## config.mk

```make
export PLATFORM = asap7
export DESIGN_NAME = mod_updown_counter
export DESIGN_NICKNAME = d
export VERILOG_FILES = /design/src/rtl/mod_updown_counter.sv
export SDC_FILE = /design/constraint.sdc
export NUM_CORES = 1
export LEC_CHECK = 0
export BUFFER_PORTS_ARGS = -buffer_cell BUFx2_ASAP7_75t_R
export CORE_AREA = 3 3 7.1 7.3
export CORNER = TC
export CTS_CLUSTER_SIZE = 28
export DETAILED_ROUTE_END_ITERATION = 8
export DIE_AREA = 0 0 10.1 10.3
export PLACE_DENSITY = 0.68
export SETUP_SLACK_MARGIN = 2.0
export SLEW_MARGIN = 5
export SYNTH_ARGS = -nofsm -noshare
export SYNTH_HDL_FRONTEND = slang
export SYNTH_SLANG_ARGS = --single-unit
```

## constraint.sdc

```tcl
# times in ps, capacitances in fF
create_clock -name clk -period 220 [get_ports clk]
set_clock_uncertainty 10 [all_clocks]
set_input_delay 33 -clock clk [delete_from_list [all_inputs] [get_ports clk]]
set_output_delay 33 -clock clk [all_outputs]
set_load 1 [all_outputs]
```

## src/rtl/mod_updown_counter.sv

```systemverilog
// Modulo-N up/down counter with parallel load, synchronous clear, cascade tc and wrap/ovf flags.
// Build option: define MOD_UPDOWN_COUNTER_SATURATE_EN to pin at the bounds instead of wrapping.
module mod_updown_counter #(
   parameter int unsigned     WIDTH     = 4,
   parameter longint unsigned MODULUS   = 16,
   parameter longint unsigned RESET_VAL = 0
) (
   input  logic             clk,
   input  logic             reset_n,
   input  logic             clr,
   input  logic             load,
   input  logic [WIDTH-1:0] din,
   input  logic             en,
   input  logic             up,
   output logic [WIDTH-1:0] q,
   output logic             tc,
   output logic             wrap,
   output logic             ovf
);

   localparam logic [WIDTH:0]   MOD_EXT = (WIDTH+1)'(MODULUS);
   localparam logic [WIDTH:0]   ONE_EXT = (WIDTH+1)'(1);
   localparam logic [WIDTH:0]   TOP_EXT = MOD_EXT - ONE_EXT;
   localparam logic [WIDTH-1:0] TOP     = TOP_EXT[WIDTH-1:0];
   localparam logic [WIDTH-1:0] RST     = WIDTH'(RESET_VAL);

   logic [WIDTH-1:0] q_q, q_d;
   logic             wrap_q, wrap_d;
   logic             ovf_q, ovf_d;
   logic [WIDTH:0]   q_ext, inc, dec;
   logic             up_cross, dn_cross, crossing;

   // One extra bit keeps q+1 == MODULUS exact when MODULUS == 2^WIDTH.
   assign q_ext    = {1'b0, q_q};
   assign inc      = q_ext + ONE_EXT;
   assign dec      = q_ext - ONE_EXT;
   assign up_cross = (inc == MOD_EXT);
   assign dn_cross = dec[WIDTH];
   assign crossing = up ? up_cross : dn_cross;

   assign tc   = en & crossing;
   assign q    = q_q;
   assign wrap = wrap_q;
   assign ovf  = ovf_q;

   always_comb begin
      q_d    = q_q;
      wrap_d = 1'b0;
      ovf_d  = ovf_q;
      if (clr) begin
         q_d   = RST;
         ovf_d = 1'b0;
      end else if (load) begin
         q_d = ({1'b0, din} > TOP_EXT) ? TOP : din;
      end else if (en) begin
         if (crossing) begin
            wrap_d = 1'b1;
            ovf_d  = 1'b1;
`ifdef MOD_UPDOWN_COUNTER_SATURATE_EN
            q_d    = q_q;
`else
            q_d    = up ? '0 : TOP;
`endif
         end else begin
            q_d = up ? inc[WIDTH-1:0] : dec[WIDTH-1:0];
         end
      end
   end

   always_ff @(posedge clk or negedge reset_n) begin
      if (!reset_n) begin
         q_q    <= RST;
         wrap_q <= 1'b0;
         ovf_q  <= 1'b0;
      end else begin
         q_q    <= q_d;
         wrap_q <= wrap_d;
         ovf_q  <= ovf_d;
      end
   end

endmodule
```

Word level (Yosys, flattened, before mapping)
Cells that the tools add are included.

Register bits after elaboration: 6. Latch bits: 0. Memory bits (writable): 0. Bits in read-only memories: 0. Bits of input ports: 10. Output and inout port bits: 7. Logic and storage cells: 27. Memories kept: 0.

Add/sub/neg operators: 2. Multiply operators: 0. Divide/modulo/power cells: 0. $lt $le $gt $ge: 0. Equal/unequal tests: 2. Shifts and indexed selects: 0. Muxes and demuxes: 15. Bitwise logic cells: 1. Reduce and logical (&&, ||, !) cells: 4.

Operators with widths (count): 2-to-1 mux 4 bit (6); 2-to-1 mux 1 bit (9); adder 4 x 1 -> 5 bit (second input constant) (1); == test 5 bit (second input constant) (1); subtractor 4 x 1 -> 5 bit (second input constant) (1); nonzero test 2 bit (2); AND reduction 3 bit (1); nonzero test 3 bit (1); inequality test 2 bit (second input constant) (1); AND 1 bit (1).

Longest topological paths before layout
Word-level depth: 7. Gate-level depth with buffers: 4. Gate-level depth less buffers: 4.

Worst setup path after synthesis
No wires, ideal clock.

Path kind: register -> register. Start: reg q_q[0] (netlist: q[0]). End: reg q_q[1] (netlist: q[1]). Library setup time: 19.8 ps. Data arrival time: 193.6 ps. Slack: -3.4 ps. Cell stages (with the launch flop): 5. Path buffers: 0. Clock period less this slack: 223.4 ps. Path through: DFFASRHQNx1 XOR2x2 AND2x2 XNOR2x1 OA211x2.

Longest elaborated chain between the ends: 7. Elaborated cells between the ends (all ways): 9. Classes of those cells: add/sub: 2; eq/ne: 1; mux: 6.

RTL lines: start: declaration (line 27) `logic [WIDTH-1:0] q_q, q_d;`; start signal: assignment (line 76) `q_q <= q_d;`; adder 4 x 1 -> 5 bit (line 35) `assign inc = q_ext + ONE_EXT;`; == test 5 bit (line 37) `assign up_cross = (inc == MOD_EXT);`; 2-to-1 mux 1 bit (line 39) `assign crossing = up ? up_cross : dn_cross;`; 2-to-1 mux 4 bit * (line 56) `if (crossing) begin`; 2-to-1 mux 4 bit * (line 55) `end else if (en) begin`; 2-to-1 mux 4 bit * (line 53) `end else if (load) begin`; 2-to-1 mux 4 bit * (line 50) `if (clr) begin`.

Every way passes the cells marked *; elsewhere a longest branch is shown, timed or not. The select of a mux whose other input is x is not followed. A chain may end at the register's enable or synchronous reset.

Final worst setup path
Start: reg q_q[0] (netlist: q[0]). End: out tc.

Longest elaborated chain between the ends: 4. Elaborated cells between the ends (all ways): 5. Classes of those cells: add/sub: 2; eq/ne: 1; mux: 1; bitwise: 1.

RTL lines: adder 4 x 1 -> 5 bit (line 35); == test 5 bit (line 37); 2-to-1 mux 1 bit * (line 39); AND 1 bit * (line 41) `assign tc = en & crossing;`; end: declaration (line 16) `output logic tc,`.

Every way passes the cells marked *; elsewhere a longest branch is shown, timed or not.

==> results.txt <==
----------------------------------------------------
[Global routing]
  Layer with the highest usage after global routing ... M3
  Total overflow reported by the global router ... 0
  M2 global-route usage ... 3.63%
  Global-route M4 utilization ... 2.16%
  Total global routing track utilization ... 2.13%
  Global-route wire length before repair ... 272 µm
  Largest net degree at the start of global routing ... 9
  Via count of the first global-routing pass ... 558
  M3 layer usage reported by global route ... 3.83%

[Finish]
  Final cell area excluding filler cells ... 10.3 µm²
  Share of final-layout standard cells stronger than drive strength 1 ... 60.0%
  Antenna diode count ... 0
  Layout overhead on the synthesized area ... 60.0%
  Number of nets at the end of the flow ... 97

[Route]
  Antenna violation net count after detailed routing ... 0
  Per-cell routed wire length ... 1.60 µm
  Wirelength, routed ... 184 µm
  First-pass DRT Iterations ... 2
  Number of vias per cell after detailed routing ... 4.94
  Total via count in the routed design ... 568
  Post-detailed-route DRC marker count ... 0
  Initial detailed-routing violation count ... 15

[Clock network]
  Worst-skew pair later-pin latency ... 36 ps
  H-Tree Depth ... 1
  Max Root-Sink Buffers ... 2
  CTS clk-pin slew, worst paths ... 12 ps
  Root buffer selected by CTS ... BUFx2_ASAP7_75t_R
  Number of sinks on the clock net ... 6
  Number of buffers inserted during clock tree synthesis ... 3
  CTS tree ... done

[Placement]
  Placed Instance Area ... 9.20 µm²
  RD Place Congestion ... 0.465
  Post-DP HPWL ... 145 µm
  Worst slack, placed ... -4.19 ps
  Count of port buffers added during placement ... 16

[Synthesis]
  Summed instance area of the synthesized netlist ... 6.44 µm²
  Distinct cell type count after synthesis ... 28
  Top cells by instance count after synthesis ... DFFASRHQNx1_ASAP7_75t_R, INVx1_ASAP7_75t_R, AND2x2_ASAP7_75t_R
  Mapped Cells ... 49
  FFs w/ async S/R, synth ... 100%
  Prevailing post-synth register cell ... DFFASRHQNx1_ASAP7_75t_R
  Leading cell types by total area after synthesis ... DFFASRHQNx1_ASAP7_75t_R, AND2x2_ASAP7_75t_R, AND4x1_ASAP7_75t_R, INVx1_ASAP7_75t_R, AND5x1_ASAP7_75t_R
  Portion of synthesized cell area occupied by the leading cell type ... 35.3%
  Yosys warning count ... 1
  Synth Register Bits ... 6
  Cell type contributing the most total cell area after synthesis ... DFFASRHQNx1_ASAP7_75t_R
  Sequential share of the synthesized area ... 35.3%
  Syn avg cell area ... 0.132 µm²

[Outcome]
  Violated checks ... negative setup slack
  Status ... finished with violations

[Timing]
  Hold Fails Final Rpt ... 0
  Time the worst path needs with I/O delays and setup ... 250 ps
  Setup-violating endpoint count in the final report ... 5
  Post-route worst setup slack ... -29.7 ps
  Transition time at the pin with the least slew margin ... 57.1 ps
  Worst slew slack as a fraction of its limit ... 82.1%
  Max-slew violation count ... 0
  Fraction of the cycle the final worst path needs ... 114%
  RSZ-0062 raised after global routing ... yes
  Maximum clock rate ... 4000 MHz

[Pwr]
  Design Power ... 88.2 µW
  Design internal power ... 58.8 µW
  Switching pwr ... 29.4 µW
  Static leakage ... 8.00 nW
  Relative contribution of sequential cells to total power ... 30.3%
  Clock group share of total power ... 28.3%
  Switching share of power ... 33.4%
  Power share of the combinational group ... 41.5%
  Peak supply drop ... 2420 µV
  Pwr per Cell Area ... 8560 mW/mm²

[Floorplan]
  Floorplan Core Area ... 16.4 µm²
  Floorplan die area ... 104 µm²
  Die height ... 10.3 µm
  I/O pins ... 17
  Starting density of the core ... 39.3%
  Chip Width ... 10.1 µm
  Std cell rows ... 15

[Setup path]
  Kind of start point of the critical path ... flop
  Category of the worst setup path capture point ... output pin
  Crit path DAT ... 207 ps
  Kind of critical path ... reg -> out
  Worst reg-to-reg setup slack ... -17 ps
  WP data required ... 177 ps
  CP max FO ... 4

[Worst hold path]
  Hold WC Path Type ... in -> async

[Run]
  Max capacitance violation total ... 0

----------------------------------------------------
## per-stage QoR
| step | cells | TNS, ps | hold slack [ps] | utilization, % |
|---|---|---|---|---|
| after global routing | 115 | -99.4 | 11.8 | 62.8 |
| final | 115 | -79.8 | 12.0 | 62.8 |
| after floorplan | 54 | -0.132 | 1.84 | - |
| after detailed placement | 103 | -4.19 | 20.9 | 56.1 |
| after CTS | 110 | -55.7 | 12.3 | 59.5 |
| after global placement | 103 | -2.70 | 20.7 | 56.1 |
## layout make-up
class	count	area, µm²
Fill cell	91	6.09
Multi-Input combinational cell	31	3.75
Timing Repair Buffer	29	2.41
Sequential cell	6	2.27
Tap cell	30	0.875
Inverter	10	0.525
Tie cell	6	0.262
Clock buffer	3	0.219
## cells by family (layout without fill, tap and decap cells)
| kind of cell | Yosys count | after routing | synth area share [%] |
|---|---|---|---|
| and+or+nand+nor | 20 | 20 | 31.4 |
| other | 1 | 6 | 0.679 |
| xor gates and xnor gates | 3 | 3 | 7.69 |
| AOI/OAI and AO/OA | 8 | 8 | 15.4 |
| buffers and inverters | 11 | 42 | 9.50 |
| DFF | 6 | 6 | 35.3 |
## layer usage
layer,routed length [µm],up-vias
M5,11,0
M4,26,9
M2,61,294
M1,-,236
M3,84,29
M6,0,0
M7,0,-
## worst paths after layout
kind / cells after the start / startpoint / end
worst max-delay path: 4 / q[0]$_DFFE_PN0P_ / tc
worst min-delay path: 3 / reset_n / wrap$_DFF_PN0_
worst max register to register: 5 / q[0]$_DFFE_PN0P_ / q[1]$_DFFE_PN0P_
worst min register to register: 2 / ovf$_DFFE_PN0P_ / ovf$_DFFE_PN0P_
max in group asynchronous: 3 / reset_n / q[1]$_DFFE_PN0P_
min in group clk: 3 / clr / q[2]$_DFFE_PN0P_
## repair_timing
action / CTS / global route
hold buffers: 2 / 0
pin swaps: 5 / 6
setup buffers: 2 / 5
resized for setup: 1 / 2
hold endpoints to repair: 6 / 0
endpoints found under the setup margin: 4 / 7
## sequential cells by signal (all words and copies together) (netlist names)
name and flops:
ovf 1, q 4, wrap 1
## power by group through the flow
stage | clock (mW) | combinational, mW | sequential [mW]
2_1_floorplan | 0 | 0.0183 | 0.0275
3_3_place_gp | 0 | 0.0298 | 0.0272
3_5_place_dp | 0 | 0.0300 | 0.0273
4_1_cts | 0.0251 | 0.0320 | 0.0268
5_1_grt | 0.0267 | 0.0384 | 0.0269
6_report | 0.0249 | 0.0366 | 0.0267
## worst max-delay path: stages (launching register included)
cell and delay [ps]:
DFFASRHQNx1_ASAP7_75t_R 78, INVx4_ASAP7_75t_R 16, AND5x2_ASAP7_75t_R 38, OA21x2_ASAP7_75t_R 22, BUFx3_ASAP7_75t_R 16
## cell usage in the layout (no fill, tap or decap), types with 2 or more instances in the layout
cell / n
OA211x2_ASAP7_75t_R: 2
BUFx2_ASAP7_75t_R: 20
TIEHIx1_ASAP7_75t_R: 6
BUFx6f_ASAP7_75t_R: 2
OA21x2_ASAP7_75t_R: 2
DFFASRHQNx1_ASAP7_75t_R: 6
AND2x2_ASAP7_75t_R: 3
AND4x1_ASAP7_75t_R: 3
INVx1_ASAP7_75t_R: 6
INVx2_ASAP7_75t_R: 3
NOR2x1_ASAP7_75t_R: 2
BUFx3_ASAP7_75t_R: 10
Power figures use the tool's default switching activity.
